<file path="src/rtl/sar_track_ctrl_if.sv">
// Handshake bundle between the phase detector / loop supervisor and the
// SAR tracking controller. The master drives start/COMP, the slave (the
// controller) returns the code, its thermometer decode and the status flags.
interface sar_track_ctrl_if #(
  parameter int WIDTH      = 10,
  parameter int THERM_BITS = 4
) ();
  logic                           start;
  logic                           COMP;
  logic [WIDTH-1:0]               Q;
  logic [(1 << THERM_BITS)-2:0]   T;
  logic [(1 << THERM_BITS)-2:0]   Tb;
  logic                           busy;
  logic                           done;
  logic                           tracking;
  logic                           locked;

  modport master (
    output start, COMP,
    input  Q, T, Tb, busy, done, tracking, locked
  );

  modport slave (
    input  start, COMP,
    output Q, T, Tb, busy, done, tracking, locked
  );
endinterface

</file>
<file path="src/rtl/sar_track_ctrl.sv">
// SAR delay-line control loop: binary search on the control code from the
// phase-detector result, then +/-1 tracking with lock detection on a run of
// direction reversals. The coarse-cell thermometer is registered with Q.
module sar_track_ctrl #(
  parameter int WIDTH      = 10,
  parameter int THERM_BITS = 4,
  parameter int SETTLE     = 2,
  parameter int LOCK_CNT   = 8
) (
  input  logic          clk4,
  input  logic          rst,
  sar_track_ctrl_if.slave bus
);
  localparam int TW = (1 << THERM_BITS) - 1;
  localparam int BW = $clog2(WIDTH);
  localparam int WW = (SETTLE > 0) ? $clog2(SETTLE + 1) : 1;

  typedef enum logic [1:0] {IDLE, SEARCH, TRACK} state_t;

  state_t          state_q, state_d;
  logic [WIDTH-1:0] q_q, q_d;
  logic [BW-1:0]   b_q, b_d;
  logic [WW-1:0]   wcnt_q, wcnt_d;
  logic [7:0]      lcnt_q, lcnt_d;
  logic            pdir_q, pdir_d;
  logic            pvld_q, pvld_d;
  logic            busy_q, busy_d;
  logic            done_q, done_d;
  logic            trk_q, trk_d;
  logic            lck_q, lck_d;
  logic [TW-1:0]   t_q, t_d;
  logic [THERM_BITS-1:0] m;

  // Next-state: start restarts from midscale; otherwise act only on settled edges.
  always_comb begin
    state_d = state_q;
    q_d     = q_q;
    b_d     = b_q;
    wcnt_d  = (wcnt_q != '0) ? wcnt_q - 1'b1 : wcnt_q;
    lcnt_d  = lcnt_q;
    pdir_d  = pdir_q;
    pvld_d  = pvld_q;
    busy_d  = busy_q;
    done_d  = 1'b0;
    trk_d   = trk_q;
    lck_d   = lck_q;
    if (bus.start) begin
      state_d        = SEARCH;
      q_d            = '0;
      q_d[WIDTH-1]   = 1'b1;
      b_d            = BW'(WIDTH - 1);
      wcnt_d         = WW'(SETTLE);
      busy_d         = 1'b1;
      trk_d          = 1'b0;
      lck_d          = 1'b0;
      lcnt_d         = '0;
      pvld_d         = 1'b0;
    end else if (wcnt_q == '0) begin
      case (state_q)
        SEARCH: begin
          q_d[b_q] = bus.COMP;
          wcnt_d   = WW'(SETTLE);
          if (b_q != '0) begin
            q_d[b_q - 1'b1] = 1'b1;
            b_d             = b_q - 1'b1;
          end else begin
            done_d  = 1'b1;
            busy_d  = 1'b0;
            trk_d   = 1'b1;
            state_d = TRACK;
            pvld_d  = 1'b0;
          end
        end
        TRACK: begin
          wcnt_d = WW'(SETTLE);
          // A saturated step is still a step in its direction for lock purposes.
          if (bus.COMP) begin
            if (q_q != '1) q_d = q_q + 1'b1;
          end else begin
            if (q_q != '0) q_d = q_q - 1'b1;
          end
          if (pvld_q) begin
            if (bus.COMP != pdir_q) begin
              if (lcnt_q < 8'(LOCK_CNT)) lcnt_d = lcnt_q + 8'd1;
              if (lcnt_d == 8'(LOCK_CNT)) lck_d = 1'b1;
            end else begin
              lcnt_d = '0;
              lck_d  = 1'b0;
            end
          end
          pdir_d = bus.COMP;
          pvld_d = 1'b1;
        end
        default: ;
      endcase
    end
  end

  // Thermometer of the next code's MSB field so T lands on the same edge as Q.
  always_comb begin
    m = q_d[WIDTH-1 -: THERM_BITS];
    t_d = '0;
    for (int i = 0; i < TW; i++) t_d[i] = (THERM_BITS'(i) < m);
  end

  // Loop state and registered outputs.
  always_ff @(posedge clk4 or posedge rst) begin
    if (rst) begin
      state_q <= IDLE;
      q_q     <= '0;
      b_q     <= '0;
      wcnt_q  <= '0;
      lcnt_q  <= '0;
      pdir_q  <= 1'b0;
      pvld_q  <= 1'b0;
      busy_q  <= 1'b0;
      done_q  <= 1'b0;
      trk_q   <= 1'b0;
      lck_q   <= 1'b0;
      t_q     <= '0;
    end else begin
      state_q <= state_d;
      q_q     <= q_d;
      b_q     <= b_d;
      wcnt_q  <= wcnt_d;
      lcnt_q  <= lcnt_d;
      pdir_q  <= pdir_d;
      pvld_q  <= pvld_d;
      busy_q  <= busy_d;
      done_q  <= done_d;
      trk_q   <= trk_d;
      lck_q   <= lck_d;
      t_q     <= t_d;
    end
  end

  assign bus.Q        = q_q;
  assign bus.T        = t_q;
  assign bus.Tb       = ~t_q;
  assign bus.busy     = busy_q;
  assign bus.done     = done_q;
  assign bus.tracking = trk_q;
  assign bus.locked   = lck_q;
endmodule
</file>
<file path="src/flat_wrapper.sv">
// flat-port wrapper written by rule: the top's interface ports become plain ports
module sar_track_ctrl_flat 
#(
  parameter int WIDTH      = 10,
  parameter int THERM_BITS = 4,
  parameter int SETTLE     = 2,
  parameter int LOCK_CNT   = 8
)
  (clk4, rst, bus_start, bus_COMP, bus_Q, bus_T, bus_Tb, bus_busy, bus_done, bus_tracking, bus_locked);
  sar_track_ctrl_if #(.WIDTH(WIDTH), .THERM_BITS(THERM_BITS)) bus_i ();
  input  logic clk4;
  input  logic rst;
  input wire logic [$bits(bus_i.start)-1:0] bus_start;
  input wire logic [$bits(bus_i.COMP)-1:0] bus_COMP;
  output wire logic [$bits(bus_i.Q)-1:0] bus_Q;
  output wire logic [$bits(bus_i.T)-1:0] bus_T;
  output wire logic [$bits(bus_i.Tb)-1:0] bus_Tb;
  output wire logic [$bits(bus_i.busy)-1:0] bus_busy;
  output wire logic [$bits(bus_i.done)-1:0] bus_done;
  output wire logic [$bits(bus_i.tracking)-1:0] bus_tracking;
  output wire logic [$bits(bus_i.locked)-1:0] bus_locked;
  assign bus_i.start = bus_start;
  assign bus_i.COMP = bus_COMP;
  assign bus_Q = bus_i.Q;
  assign bus_T = bus_i.T;
  assign bus_Tb = bus_i.Tb;
  assign bus_busy = bus_i.busy;
  assign bus_done = bus_i.done;
  assign bus_tracking = bus_i.tracking;
  assign bus_locked = bus_i.locked;
  sar_track_ctrl #(.WIDTH(WIDTH), .THERM_BITS(THERM_BITS), .SETTLE(SETTLE), .LOCK_CNT(LOCK_CNT)) u_core (.clk4(clk4), .rst(rst), .bus(bus_i));
endmodule
</file>
<file path="config.mk">
export PLATFORM = ihp-sg13g2
export DESIGN_NAME = sar_track_ctrl_flat
export DESIGN_NICKNAME = d
export VERILOG_FILES = /design/src/rtl/sar_track_ctrl_if.sv /design/src/rtl/sar_track_ctrl.sv /design/src/flat_wrapper.sv
export SDC_FILE = /design/constraint.sdc
export NUM_CORES = 1
export LEC_CHECK = 0
export ABC_AREA = 1
export BUFFER_PORTS_ARGS = -buffer_cell sg13g2_buf_2
export CORE_MARGIN = 20
export CORE_UTILIZATION = 55
export CTS_CLUSTER_DIAMETER = 30
export DETAILED_ROUTE_END_ITERATION = 8
export GPL_ROUTABILITY_DRIVEN = 1
export HOLD_SLACK_MARGIN = 0.02
export PLACE_DENSITY = 0.85
export RECOVER_POWER = 100
export SETUP_SLACK_MARGIN = 0.3
export SLEW_MARGIN = 20
export SYNTH_ARGS = -nofsm -noshare
export SYNTH_HDL_FRONTEND = slang
export SYNTH_SLANG_ARGS = --single-unit
</file>
<file path="constraint.sdc">
create_clock -name clk4 -period 1.9 [get_ports clk4]
set_input_delay 0.38 -clock clk4 [delete_from_list [all_inputs] [get_ports clk4]]
set_output_delay 0.38 -clock clk4 [all_outputs]
set_load 0.01 [all_outputs]
</file>
Yosys cells after proc, flatten, opt, wreduce, memory -nomap -nowiden
Index checks and enable logic that the tools add are counted.
{"block": "totals", "romBits": 0, "out_inout_bits": 44, "mem_bits_rw": 0, "wordCells": 127, "inputBits": 4, "n_memories": 0, "reg_bits": 47, "latchBits": 0}
{"block": "op_classes", "n_mul": 0, "div_mod_pow": 0, "addsub": 5, "reduce_logical": 20, "n_eq_ne": 10, "mux": 56, "shift": 0, "n_bitwise": 3, "magnitude_cmp": 20}
{"operator": "8-bit 2-to-1 mux", "count": 11}
{"operator": "10-bit 2-to-1 mux", "count": 6}
{"operator": "4-bit < comparator (first input constant)", "count": 7}
{"operator": "1-bit 2-to-1 mux", "count": 22}
{"operator": "10-bit case mux with 2 select lines", "count": 1}
{"operator": "3-bit by 4-bit < comparator with 1-bit output (first input constant)", "count": 4}
{"operator": "2-bit 2-to-1 mux", "count": 8}
{"operator": "4-bit 2-to-1 mux", "count": 4}
{"operator": "15-bit NOT", "count": 1}
{"operator": "3-bit AND reduction", "count": 5}
{"operator": "2-bit nonzero test", "count": 6}
{"operator": "10-bit by 1-bit adder with 10-bit output (second input constant)", "count": 1}
{"operator": "10-bit bitwise mux", "count": 1}
{"operator": "4-bit by 5-bit < comparator with 1-bit output (second input constant)", "count": 2}
{"operator": "10-bit != test (second input constant)", "count": 1}
{"operator": "10-bit OR", "count": 1}
{"operator": "10-bit nonzero test", "count": 1}
{"operator": "10-bit by 1-bit subtractor with 10-bit output (second input constant)", "count": 1}
{"operator": "8-bit by 1-bit adder with 8-bit output (second input constant)", "count": 1}
{"operator": "1-bit demux with 4-bit select", "count": 2}
{"operator": "8-bit by 4-bit equality test with 1-bit output (second input constant)", "count": 1}
{"operator": "4-bit by 1-bit >= comparator with 1-bit output (second input constant)", "count": 2}
{"operator": "1-bit by 4-bit < comparator with 1-bit output (first input constant)", "count": 2}
{"operator": "2-bit by 4-bit < comparator with 1-bit output (first input constant)", "count": 2}
{"operator": "17 further kinds", "count": 21}

Longest topological paths before layout
Gate-level depths: netlist of run 1.
{"block": "depth", "word_depth": 14, "ltp_mapped": 14, "depth_no_buf": 14}

Worst setup path after synthesis of run 1
OpenSTA, ideal clock, no wires.
{"block": "synth_path", "kind": "register to register", "startpoint": "register u_core.q_q[0] (netlist: u_core.bus.Q[0])", "endpoint": "register u_core.t_q[12] (netlist: u_core.bus.T[12])", "arrival_ps": 1276, "setup_time_ps": 119, "required_ps": 1781, "slack_ps": 506, "synth_period_minus_slack_ps": 1394, "path_stages_with_launch": 13, "path_buffers": 0, "path_cell_list": "dfrbpq_1 > nand3_1 > nor3_2 > nand3_1 > nor3_2 > nand3_1 > nand3_1 > nand2_1 > nand2_2 > nand2_2 > nand2_2 > nand2_2 > nor2b_2"}
{"block": "synth_between", "elab_chain_len": 7, "word_cells_on_any_way": 11, "classes_between": "add/sub: 2; order compare: 1; eq/ne: 1; mux: 6; reduce/logical: 1"}
{"element": "start: declaration", "line": "sar_track_ctrl.sv:21", "source": "logic [WIDTH-1:0] q_q, q_d;"}
{"element": "start signal: assignment", "line": "sar_track_ctrl.sv:123", "source": "q_q <= q_d;"}
{"element": "10-bit by 1-bit subtractor with 10-bit output (tied with other cells)", "line": "sar_track_ctrl.sv:80", "source": "if (q_q != '0) q_d = q_q - 1'b1;"}
{"element": "10-bit 2-to-1 mux (on tied branches)", "line": "sar_track_ctrl.sv:80, sar_track_ctrl.sv:78"}
{"element": "10-bit 2-to-1 mux (*)", "line": "sar_track_ctrl.sv:77", "source": "if (bus.COMP) begin"}
{"element": "10-bit case mux with 2 select lines (*)", "line": "sar_track_ctrl.sv:59", "source": "case (state_q)"}
{"element": "10-bit 2-to-1 mux (*)", "line": "sar_track_ctrl.sv:58", "source": "end else if (wcnt_q == '0) begin"}
{"element": "10-bit 2-to-1 mux (*)", "line": "sar_track_ctrl.sv:47", "source": "if (bus.start) begin"}
{"element": "4-bit < comparator (*)", "line": "sar_track_ctrl.sv:103", "source": "for (int i = 0; i < TW; i++) t_d[i] = (THERM_BITS'(i) < m);"}
{"element": "via u_core.t_d[12]", "line": "sar_track_ctrl.sv:31", "source": "logic [TW-1:0] t_q, t_d;"}
{"element": "end signal: assignment", "line": "sar_track_ctrl.sv:133", "source": "t_q <= t_d;"}
{"element": "end: declaration", "line": "sar_track_ctrl.sv:31"}
Mark *: on every way through the listed nets, which the timed path passes. The rest lies on a longest branch. The select of a mux whose other input is x is not followed.
A chain may end at the register's enable or synchronous reset.

Final worst setup path of run 1
{"block": "layout_path", "startpoint": "register u_core.state_q[0]", "endpoint": "register u_core.t_q[1] (netlist: u_core.bus.T[1])"}
{"block": "layout_between", "elab_chain_len": 5, "word_cells_on_any_way": 6, "classes_between": "order compare: 1; eq/ne: 2; mux: 3"}
{"element": "start: declaration", "line": "sar_track_ctrl.sv:20", "source": "state_t state_q, state_d;"}
{"element": "start signal: assignment", "line": "sar_track_ctrl.sv:122", "source": "state_q <= state_d;"}
{"element": "2-bit equality test / 2-bit by 1-bit equality test with 1-bit output (equally long branches)", "line": "sar_track_ctrl.sv:59"}
{"element": "10-bit case mux with 2 select lines (*)", "line": "sar_track_ctrl.sv:59"}
{"element": "10-bit 2-to-1 mux (*)", "line": "sar_track_ctrl.sv:58"}
{"element": "10-bit 2-to-1 mux (*)", "line": "sar_track_ctrl.sv:47"}
{"element": "via u_core.q_d[8]", "line": "sar_track_ctrl.sv:21"}
{"element": "1-bit by 4-bit < comparator with 1-bit output (*)", "line": "sar_track_ctrl.sv:103"}
{"element": "via u_core.t_d[1]", "line": "sar_track_ctrl.sv:31"}
Marked as above.

==> flow_metrics.env, run 1 <==
export IMPL_result_of_the_run="complete, no violations"
export IMPL_p_per_area_mw_per_mm2=380
export IMPL_critical_path_endpoint_type="register"
export IMPL_fin_crit_sh=0.844
export IMPL_n_tap_cell=0
export IMPL_start_util=0.578
export IMPL_layoutNonFillerInstCount=426
export IMPL_timing_worst_slew_pin_value_ps=287
export IMPL_cts_made_buffers=9
export IMPL_post_synthesis_mux_area_share=0
export IMPL_first_pass_grt_wire_length_um=14200
export IMPL_placed_cells_incl_taps=393
export IMPL_final_setup_tns_ps=0
export IMPL_clock_tree_htree_level_count=3
export IMPL_dr_pass1_iters=4
export IMPL_synth_yosys_warnings=1
export IMPL_num_nets_final=428
export IMPL_gr_usage_all_layers=0.0723
export IMPL_maxSlewViolCount=0
export IMPL_cts_max_path_buffers=2
export IMPL_grt_overflow_total=0
export IMPL_irDropWorstVdd_uv=4860
export IMPL_cts_tree="built"
export IMPL_cts_hold_buffers_added=0
export IMPL_fp_dieW_um=131
export IMPL_setup_worst_path_start_class="register"
export IMPL_root_buffer="buf_4"
export IMPL_area_growth_pct=16.8
export IMPL_library_cell_occupying_the_most_area_in_the_post_synthesis_netlist="dfrbpq_1"
export IMPL_starting_drt_drc_count=151
export IMPL_slew_limit_headroom=0.886
export IMPL_vias_per_cell=5.81
export IMPL_clkLatencyLatePin_ps=220
export IMPL_finalClockSkew_ps=4.62
export IMPL_final_seq_area_sq_mm=0.00216
export IMPL_final_setup_viol_count=0
export IMPL_core_area_sq_mm=0.00785
export IMPL_cp_data_required_time_ps=2010
export IMPL_grt_pass1_vias=2285
export IMPL_crit_start="u_core.state_q[0]$_DFFE_PP0P_"
export IMPL_grt_max_degree=9
export IMPL_post_dp_hpwl_um=7330
export IMPL_synth_simple_gate_area_share=0.304
export IMPL_finalHoldViolations=0
export IMPL_overall_power_mw=2.02
export IMPL_drive_above_1_share=0.108
export IMPL_crit_path_max_fanout=7
export IMPL_drcViolationCount=0
export IMPL_syn_nets=339
export IMPL_die_ar_sq_mm=0.0171
export IMPL_netlist_area_leader_share=0.475
export IMPL_multiInputGateArea_sq_mm=0.00198
export IMPL_netlist_top_cells_area="dfrbpq_1 48%, nand2_1 9.1%, inv_1 7.6%"
export IMPL_synthesis_instances=335
export IMPL_std_cell_rows=23
export IMPL_rsz0062_at_grt="yes"
export IMPL_num_antenna_cells=0
export IMPL_critPathKind="register to register"
export IMPL_count_of_filler_cells_inserted_in_the_layout=419
export IMPL_hp_start="u_core.wcnt_q[0]$_DFF_PP0_"
export IMPL_clkSlewWorstSetupHoldPaths_ps=40
export IMPL_port_buffer_count=47
export IMPL_antenna_left=0
export IMPL_syn_area_sq_mm=0.00454
export IMPL_route_detailed_wl_per_inst_um=21.6
export IMPL_via_count=2477
export IMPL_gp_congestion=0.505
export IMPL_yosys_register_bits=44
export IMPL_synth_sequential_area_ratio=0.475
export IMPL_fin_crit_period_ps=1600
export IMPL_worstReg2RegStart="u_core.state_q[0]$_DFFE_PP0P_"
export IMPL_share_of_the_synthesized_netlist_area_taken_by_xor_and_xnor_gates=0.0160
export IMPL_antenna_found_initial=0
export IMPL_fmax_ghz=0.623
export IMPL_postRouteWirelength_um=9210
export IMPL_fraction_of_the_mapped_netlist_area_in_compound_gates=0.113
export IMPL_hold_path_class="register to register"
export IMPL_die_h_um=131
export IMPL_power_leakage_nw=181
export IMPL_max_cap_violations=0
export IMPL_postSynth_topFlopCell="dfrbpq_1"
export IMPL_cts_sink_count=44
export IMPL_io_pins=48
export IMPL_yosys_cell_types_count=28
export IMPL_largest_family_of_logic_cells_by_synthesized_area="simple AND/OR/NAND/NOR gates"
export IMPL_worstPathArrival_ps=1710
export IMPL_post_synth_cell_area_avg_sq_um=13.5
export IMPL_drv_fanout=0
## critical path, stage by stage (launching register included)
cell      delay, ps
dfrbpq_1        200
inv_1            50
nor2_1           60
inv_1            80
nor2_1          200
inv_4            90
nor4_2          190
nor3_1           70
a221oi_1        180
a21oi_2         140
buf_1           110
nor2_2           80
nand2_1          50
## final timing paths
kind	to	slack [ps]	cells after the start
hold / removal	u_core.wcnt_q[0]$_DFF_PP0_	270	1
max in group asynchronous	u_core.bus.T[6]$_DFF_PP0_	920	4
hold reg to reg	u_core.wcnt_q[0]$_DFF_PP0_	270	1
setup / recovery	u_core.bus.T[1]$_DFF_PP0_	300	12
setup reg to reg	u_core.bus.T[1]$_DFF_PP0_	300	12
min in group asynchronous	u_core.bus.T[0]$_DFF_PP0_	480	2
## cells in the final DEF, fill, tap and decap left out
cell type and count:
a22oi_1 5, dfrbpq_1 44, and2_1 1, nand2_2 8
a21o_1 5, or2_1 2, a21oi_1 14, buf_1 76
nor3_2 3, nand3b_1 1, nor2_1 34, nand4_1 1
a21oi_2 3, nand2_1 57, buf_2 5, nor2b_1 6
xnor2_1 5, nor2b_2 1, nor2_2 6, nor4_1 2
inv_4 1, nand3_1 24, o21ai_1 22, or4_1 1
nor3_1 11, buf_4 10, inv_1 65, a221oi_1 2
nand2b_1 2, nor4_2 2, inv_2 7
## kinds of logic (layout without fill, tap and decap cells)
family          Yosys count  count (layout)
simple gates            162             162
buf+inv                  73             164
compound gates           51              51
flops                    44              44
xor+xnor                  5               5
## through the flow
stage	setup slack, ps	util	area (sq um)	hold slack [ps]
3_5_place_dp	198	0.643	5040	264
2_1_floorplan	506	-	4540	246
4_1_cts	317	0.666	5220	276
6_report	295	0.675	5300	273
3_3_place_gp	228	0.643	5040	258
5_1_grt	145	0.675	5300	292
## layout make-up
type	count	share of cell area
Sequential cell	44	0.407
Multi-Input combinational cell	218	0.375
Timing Repair Buffer	82	0.115
Inverter	69	0.0743
Clock buffer	9	0.0247
Clock inverter	4	0.00411
## cells in the mapped netlist, types with 3 or more instances
library cell  number
nand3_1           24
a21oi_1           15
nor2_2             6
nor4_1             4
nor2b_1            6
a22oi_1            5
nor3_1            10
xnor2_1            5
buf_1              3
nand2_1           57
a21o_1             5
nand2_2            8
dfrbpq_1          44
inv_1             63
inv_2              6
o21ai_1           22
nor2_1            34
nor3_2             4
## flip-flops by register name, indices dropped and copies added, names as in the netlist
register,flops
u_core.bus.done,1
u_core.bus.Q,9
u_core.lcnt_q,8
u_core.pvld_q,1
u_core.bus.T,15
u_core.state_q,2
u_core.wcnt_q,2
u_core.bus.locked,1
u_core.pdir_q,1
u_core.b_q,4
## power breakdown
group	total (mW)	switching [mW]	internal, mW
Combinational	0.299	0.197	0.102
Clock	0.379	0.199	0.180
Sequential	1.34	0.0346	1.30
## repair_timing
action / in CTS / in global routing
setup endpoints to repair: 15 / 23
setup buffers: 3 / 17
pin swaps: 1 / 13
resized for setup: 0 / 12
## per-layer routing
| layer | track usage | vias to the layer above | wire, um |
|---|---|---|---|
| Metal5 | 0 | - | 0 |
| Metal4 | 0 | 0 | 433 |
| Metal3 | 0.0990 | 88 | 3460 |
| Metal2 | 0.204 | 1114 | 5310 |
| Metal1 | - | 1275 | - |
Note: power is estimated with default switching activity, not from simulation.
==> run 2, diff against run 1 <==
--- a/config.mk
+++ b/config.mk
@@ -8,12 +8,12 @@
 export ABC_AREA = 1
 export BUFFER_PORTS_ARGS = -buffer_cell sg13g2_buf_2
 export CORE_MARGIN = 20
-export CORE_UTILIZATION = 55
+export CORE_UTILIZATION = 51
 export CTS_CLUSTER_DIAMETER = 30
 export DETAILED_ROUTE_END_ITERATION = 8
 export GPL_ROUTABILITY_DRIVEN = 1
 export HOLD_SLACK_MARGIN = 0.02
-export PLACE_DENSITY = 0.85
+export PLACE_DENSITY = 0.83
 export RECOVER_POWER = 100
 export SETUP_SLACK_MARGIN = 0.3
 export SLEW_MARGIN = 20
==> constraint.sdc (replaced) <==
create_clock -name clk4 -period 1.45 [get_ports clk4]
set_input_delay 0.29 -clock clk4 [delete_from_list [all_inputs] [get_ports clk4]]
set_output_delay 0.29 -clock clk4 [all_outputs]
set_load 0.01 [all_outputs]
==> run 2 against run 1 <==
  * Critical path type unchanged
  * Largest cell class unchanged
  * Maximum frequency grew 12%
  * Highest routed layer is now Metal5
  * Combinational power is 48% higher
  * Largest power group unchanged
  * Utilization shrank 1.6 points
==> flow_metrics.env, run 2 (same netlist as run 1, synthesis figures left out) <==
export IMPL_n_tap_cell=0
export IMPL_max_cap_violations=0
export IMPL_grt_pass1_vias=2492
export IMPL_metal4_length_um=529
export IMPL_gp_congestion=0.495
export IMPL_rsz0062_at_grt="yes"
export IMPL_result_of_the_run="complete, no violations"
export IMPL_root_buffer="buf_4"
export IMPL_first_pass_grt_wire_length_um=15100
export IMPL_metal3_length_um=3720
export IMPL_num_nets_final=447
export IMPL_timing_worst_slew_pin_value_ps=316
export IMPL_cts_made_buffers=9
export IMPL_cts_sink_count=44
export IMPL_finalHoldViolations=0
export IMPL_critical_path_endpoint_type="register"
export IMPL_drcViolationCount=0
export IMPL_dr_max_layer_used="Metal5"
export IMPL_overall_power_mw=2.75
export IMPL_clock_tree_htree_level_count=3
export IMPL_cp_data_required_time_ps=1580
export IMPL_clkLatencyLatePin_ps=230
export IMPL_cts_tree="built"
export IMPL_final_setup_viol_count=0
export IMPL_clkSlewWorstSetupHoldPaths_ps=50
export IMPL_antenna_found_initial=0
export IMPL_p_per_area_mw_per_mm2=488
export IMPL_port_buffer_count=47
export IMPL_setup_worst_path_start_class="register"
export IMPL_dr_pass1_iters=4
export IMPL_timing_hold_ws_ps=273
export IMPL_starting_drt_drc_count=176
export IMPL_hold_path_class="register to register"
export IMPL_postRouteWirelength_um=9750
export IMPL_area_growth_pct=24.0
export IMPL_antenna_left=0
export IMPL_worstPathArrival_ps=1560
export IMPL_power_leakage_nw=209
export IMPL_start_util=0.532
export IMPL_num_antenna_cells=0
export IMPL_fmax_ghz=0.697
export IMPL_wirelength_metal2_um=5500
export IMPL_crit_path_max_fanout=7
export IMPL_finalClockSkew_ps=7.51
export IMPL_multiInputGateArea_sq_mm=0.00207
export IMPL_count_of_filler_cells_inserted_in_the_layout=449
export IMPL_grt_max_degree=9
export IMPL_io_pins=48
export IMPL_flip_flop_count_of_the_largest_register_after_layout=15
export IMPL_cts_max_path_buffers=2
export IMPL_drive_above_1_share=0.243
export IMPL_grt_overflow_total=0
export IMPL_vias_per_cell=5.73
export IMPL_die_h_um=134
export IMPL_gr_usage_all_layers=0.0752
export IMPL_fp_dieW_um=134
export IMPL_fin_crit_sh=0.990
export IMPL_core_area_sq_mm=0.00853
export IMPL_final_seq_area_sq_mm=0.00217
export IMPL_fin_crit_period_ps=1440
export IMPL_mostFrequentLayoutCells="63 x inv_1, 62 x buf_1, 48 x nand2_1"
export IMPL_slew_limit_headroom=0.874
export IMPL_drv_fanout=0
export IMPL_std_cell_rows=24
export IMPL_via_count=2566
export IMPL_critPathKind="register to register"
export IMPL_post_dp_hpwl_um=7500
export IMPL_final_common_cell="inv_1"
export IMPL_route_detailed_wl_per_inst_um=21.8
export IMPL_irDropWorstVdd_uv=5360
export IMPL_die_ar_sq_mm=0.0180
export IMPL_maxSlewViolCount=0
run 2: cell types whose count changed in the layout (fill, tap and decap cells not counted), moves of 6 or more:
| cell | previous run | this run |
|---|---|---|
| nand2_2 | 8 | 17 |
| nand2_1 | 57 | 48 |
| nor2_1 | 34 | 28 |
| buf_2 | 5 | 41 |
| dfrbpq_2 | 0 | 6 |
| dfrbpq_1 | 44 | 38 |
| buf_1 | 76 | 62 |
| nor2_2 | 6 | 12 |
run 2: final cells by class:
class                      count  area share
clock inverter                 4     0.00387
sequential                    44       0.385
clock buffer                  12      0.0271
timing repair buffer         101       0.145
inverter                      69      0.0719
multi-input combinational    218       0.368
run 2: power by group:
part,total [mW],internal [mW],switching (mW)
registers,1.75,1.71,0.0434
clock network,0.554,0.260,0.294
logic,0.442,0.164,0.278
run 2: per-layer routing:
layer,vias to the layer above,global-route usage
Metal3,95,0.105
Metal1,1321,-
Metal2,1148,0.207
Metal4,2,0.00186
Metal5,-,0
run 2: worst max-delay path, cell delays in order, from the launching register on:
cell and delay (ps):
dfrbpq_1 210, inv_4 50, nand4_1 120, buf_2 120, nor3_2 90, nand3_1 110
buf_2 110, nand3_1 50, nand3_1 90, nand2_1 60, nand2_2 80, nand2_2 60
nand2_2 70, or2_1 110
run 2: repair_timing:
item	in CTS	in global routing
resized for setup	10	21
hold buffers	0	0
setup buffers	9	5
endpoints found under the setup margin	27	41
endpoints found under the hold margin	0	0
pin swaps	9	6
run 2: stage by stage:
stage	setup TNS [ps]	setup slack, ps	instances	utilization	area, sq um
CTS	0	2.71	443	0.652	5570
global placement	0	29.7	418	0.617	5270
global route	-1780	-115	448	0.659	5630
floorplan	0	97.5	335	-	4560
finish	0	14.7	448	0.659	5630
detailed placement	-254	-44.0	418	0.617	5270
run 2: final timing paths:
path	startpoint	endpoint	slack [ps]	depth (start not counted)
max	u_core.bus.Q[3]$_DFFE_PP0P_	u_core.bus.T[0]$_DFF_PP0_	10	13
min	u_core.wcnt_q[0]$_DFF_PP0_	u_core.wcnt_q[0]$_DFF_PP0_	270	1
max reg2reg	u_core.bus.Q[3]$_DFFE_PP0P_	u_core.bus.T[0]$_DFF_PP0_	10	13
min reg2reg	u_core.wcnt_q[0]$_DFF_PP0_	u_core.wcnt_q[0]$_DFF_PP0_	270	1
max in group asynchronous	rst	u_core.pvld_q$_DFFE_PP0P_	510	4
min in group asynchronous	rst	u_core.wcnt_q[1]$_DFF_PP0_	370	2
==> run 3, diff against run 2 <==
--- a/config.mk
+++ b/config.mk
@@ -8,12 +8,12 @@
 export ABC_AREA = 1
 export BUFFER_PORTS_ARGS = -buffer_cell sg13g2_buf_2
 export CORE_MARGIN = 20
-export CORE_UTILIZATION = 51
+export CORE_UTILIZATION = 40
 export CTS_CLUSTER_DIAMETER = 30
 export DETAILED_ROUTE_END_ITERATION = 8
 export GPL_ROUTABILITY_DRIVEN = 1
 export HOLD_SLACK_MARGIN = 0.02
-export PLACE_DENSITY = 0.83
+export PLACE_DENSITY = 0.68
 export RECOVER_POWER = 100
 export SETUP_SLACK_MARGIN = 0.3
 export SLEW_MARGIN = 20
==> run 3 against run 2 <==
  * The run now ends with negative setup slack unresolved
  * Global-route usage is 0.80 points lower
  * Clock skew is 2.0 ps higher
  * Sequential power hardly changed
  * Die area is 19% higher
  * Non-clock buffer count is 54 higher
  * Sequential cell count stayed put
  * Largest power group unchanged
  * Register-to-register slack worse by 80 ps
  * Hold slack worse by 44 ps
  * Critical path depth is 2 higher
  * Total power is 1.8% higher
  * First-iteration DRC count is 16% lower
  * Routed wire length is 10% higher
==> flow_metrics.env, run 3 (same netlist as run 1, synthesis figures left out) <==
export IMPL_result_of_the_run="finished, violations left"
export IMPL_violated_checks="negative setup slack"
export IMPL_placed_cell_area_sq_mm=0.00540
export IMPL_hold_path_endpoint="u_core.wcnt_q[0]$_DFF_PP0_"
export IMPL_most_frequent_cp_cell="nand2_2"
export IMPL_clkLatencyLatePin_ps=230
export IMPL_r2r_cells=15
export IMPL_post_dp_hpwl_um=7860
export IMPL_critPathKind="register to register"
export IMPL_setup_worst_path_start_class="register"
export IMPL_route_detailed_wl_per_inst_um=21.5
export IMPL_dr_pass1_iters=4
export IMPL_utilization=0.564
export IMPL_power_leakage_nw=321
export IMPL_fp_dieW_um=147
export IMPL_critical_path_endpoint_type="register"
export IMPL_num_antenna_cells=0
export IMPL_cts_made_buffers=9
export IMPL_drv_fanout=0
export IMPL_vias_per_cell=5.51
export IMPL_finalClockSkew_ps=9.54
export IMPL_io_pins=48
export IMPL_metal3_length_um=4310
export IMPL_die_ar_sq_mm=0.0215
export IMPL_maxSlewViolCount=0
export IMPL_max_cap_violations=0
export IMPL_final_common_cell="buf_1"
export IMPL_reg2reg_slack_ps=-60
export IMPL_cts_tree="built"
export IMPL_crit_path_max_fanout=3
export IMPL_flip_flop_count_of_the_largest_register_after_layout=15
export IMPL_slew_limit_headroom=0.897
export IMPL_antenna_left=0
export IMPL_hold_path_class="primary input to register"
export IMPL_final_setup_tns_ps=-347
export IMPL_port_buffer_count=47
export IMPL_finalHoldViolations=0
export IMPL_drive_above_1_share=0.221
export IMPL_worstPathArrival_ps=1620
export IMPL_core_area_sq_mm=0.0108
export IMPL_grt_overflow_total=0
export IMPL_delay_contributed_by_the_slowest_stage_of_the_critical_path_ps=210
export IMPL_cts_max_path_buffers=2
export IMPL_rsz0062_at_grt="yes"
export IMPL_final_seq_area_sq_mm=0.00216
export IMPL_grt_pass1_vias=2699
export IMPL_die_h_um=147
export IMPL_count_of_filler_cells_inserted_in_the_layout=640
export IMPL_clkSlewWorstSetupHoldPaths_ps=50
export IMPL_area_growth_pct=34.5
export IMPL_fin_crit_sh=1.04
export IMPL_layout_setup_ws_ps=-64.4
export IMPL_timing_hold_ws_ps=230
export IMPL_cp_cell_sequence="nor2_2, nand4_1, buf_2, nor3_2, buf_2, nand2_2, nand2_2, nand3_1, nand3_1, nand2_1, nand2_2, nand2_2, nand2_2, nand2_2, nor2b_2"
export IMPL_hp_start="bus_start"
export IMPL_wirelength_metal2_um=5860
export IMPL_final_area_sq_mm=0.00610
export IMPL_multiInputGateArea_sq_mm=0.00214
export IMPL_via_count=2765
export IMPL_gr_usage_all_layers=0.0673
export IMPL_final_setup_viol_count=10
export IMPL_worstReg2RegStart="u_core.bus.Q[1]$_DFFE_PP0P_"
export IMPL_drcViolationCount=0
export IMPL_grt_max_degree=9
export IMPL_timing_worst_slew_pin_value_ps=258
export IMPL_cp_data_required_time_ps=1550
export IMPL_worstHoldPathCells=2
export IMPL_p_per_area_mw_per_mm2=458
export IMPL_gp_congestion=0.521
export IMPL_fmax_ghz=0.660
export IMPL_cpMaxStageDelayCell="dfrbpq_2"
export IMPL_first_pass_grt_wire_length_um=16600
export IMPL_clock_tree_htree_level_count=3
export IMPL_postRouteWirelength_um=10800
export IMPL_start_util=0.419
export IMPL_root_buffer="buf_4"
export IMPL_metal4_length_um=601
export IMPL_reg2reg_to="u_core.bus.T[12]$_DFF_PP0_"
export IMPL_starting_drt_drc_count=148
export IMPL_mostFrequentLayoutCells="136 x buf_1, 56 x inv_1, 40 x dfrbpq_1"
export IMPL_cts_hold_buffers_added=0
export IMPL_n_tap_cell=0
export IMPL_antenna_found_initial=0
export IMPL_cts_sink_count=44
export IMPL_std_cell_rows=27
export IMPL_fin_crit_period_ps=1510
export IMPL_irDropWorstVdd_uv=5430
export IMPL_num_nets_final=501
run 3: cell count changes in the layout (fill, tap and decap cells not counted), moves of 3 or more:
cell and delta:
buf_2 -23, nand2_1 -13, inv_2 +8, inv_1 -7, nand2_2 +13, buf_8 +3, buf_1 +74
run 3: how the worst max path moves through the flow:
| stage | endpoint | depth (start not counted) | from |
|---|---|---|---|
| after floorplan | u_core.bus.T[12]$_DFF_PP0_ | 12 | u_core.bus.Q[2]$_DFFE_PP0P_ |
| after global placement | u_core.bus.T[14]$_DFF_PP0_ | 11 | u_core.bus.Q[2]$_DFFE_PP0P_ |
| after detailed placement | u_core.bus.T[13]$_DFF_PP0_ | 11 | u_core.bus.Q[2]$_DFFE_PP0P_ |
| after CTS | u_core.bus.T[14]$_DFF_PP0_ | 12 | u_core.bus.Q[2]$_DFFE_PP0P_ |
| after global routing | u_core.bus.T[12]$_DFF_PP0_ | 15 | u_core.bus.Q[1]$_DFFE_PP0P_ |
| final | u_core.bus.T[12]$_DFF_PP0_ | 15 | u_core.bus.Q[1]$_DFFE_PP0P_ |
run 3: area by class of cell:
cell class,count,share of cell area
multi-input cells,218,0.350
clock buffers,12,0.0250
repair buffers,155,0.199
flip-flops and latches,44,0.354
clock inverters,4,0.00357
inverters,69,0.0678
run 3: report_power, final:
part | switching, mW | total, mW | internal, mW
Combinational | 0.314 | 0.508 | 0.194
Clock | 0.291 | 0.552 | 0.260
Sequential | 0.0312 | 1.74 | 1.71
run 3: worst max-delay path: cells and delay by family, from the launching register on:
kind	cells	cell delay, ps
flip-flops	1	210
AND/OR/NAND/NOR	13	960
buffers and inverters	2	230
run 3: timing repair:
action | in CTS | in global routing
cloned | 0 | 0
gates resized for setup | 25 | 47
pin swaps | 14 | 25
setup buffers | 37 | 11
endpoints found under the setup margin | 35 | 40
run 3: stage by stage:
| step | std cells | worst slack, ps | power (mW) |
|---|---|---|---|
| CTS | 491 | 70.2 | 2.78 |
| detailed placement | 438 | -6.23 | 2.21 |
| global placement | 438 | 12.6 | 2.21 |
| floorplan | 335 | 97.5 | 2.01 |
| global route | 502 | -176 | 2.92 |
| finish | 502 | -64.4 | 2.80 |
run 3: routing by layer:
metal,share of wire,track usage,vias up
Metal1,-,-,1433
Metal4,0.056,0.00150,0
Metal3,0.40,0.0997,100
Metal2,0.54,0.178,1232
Metal5,0,0,-
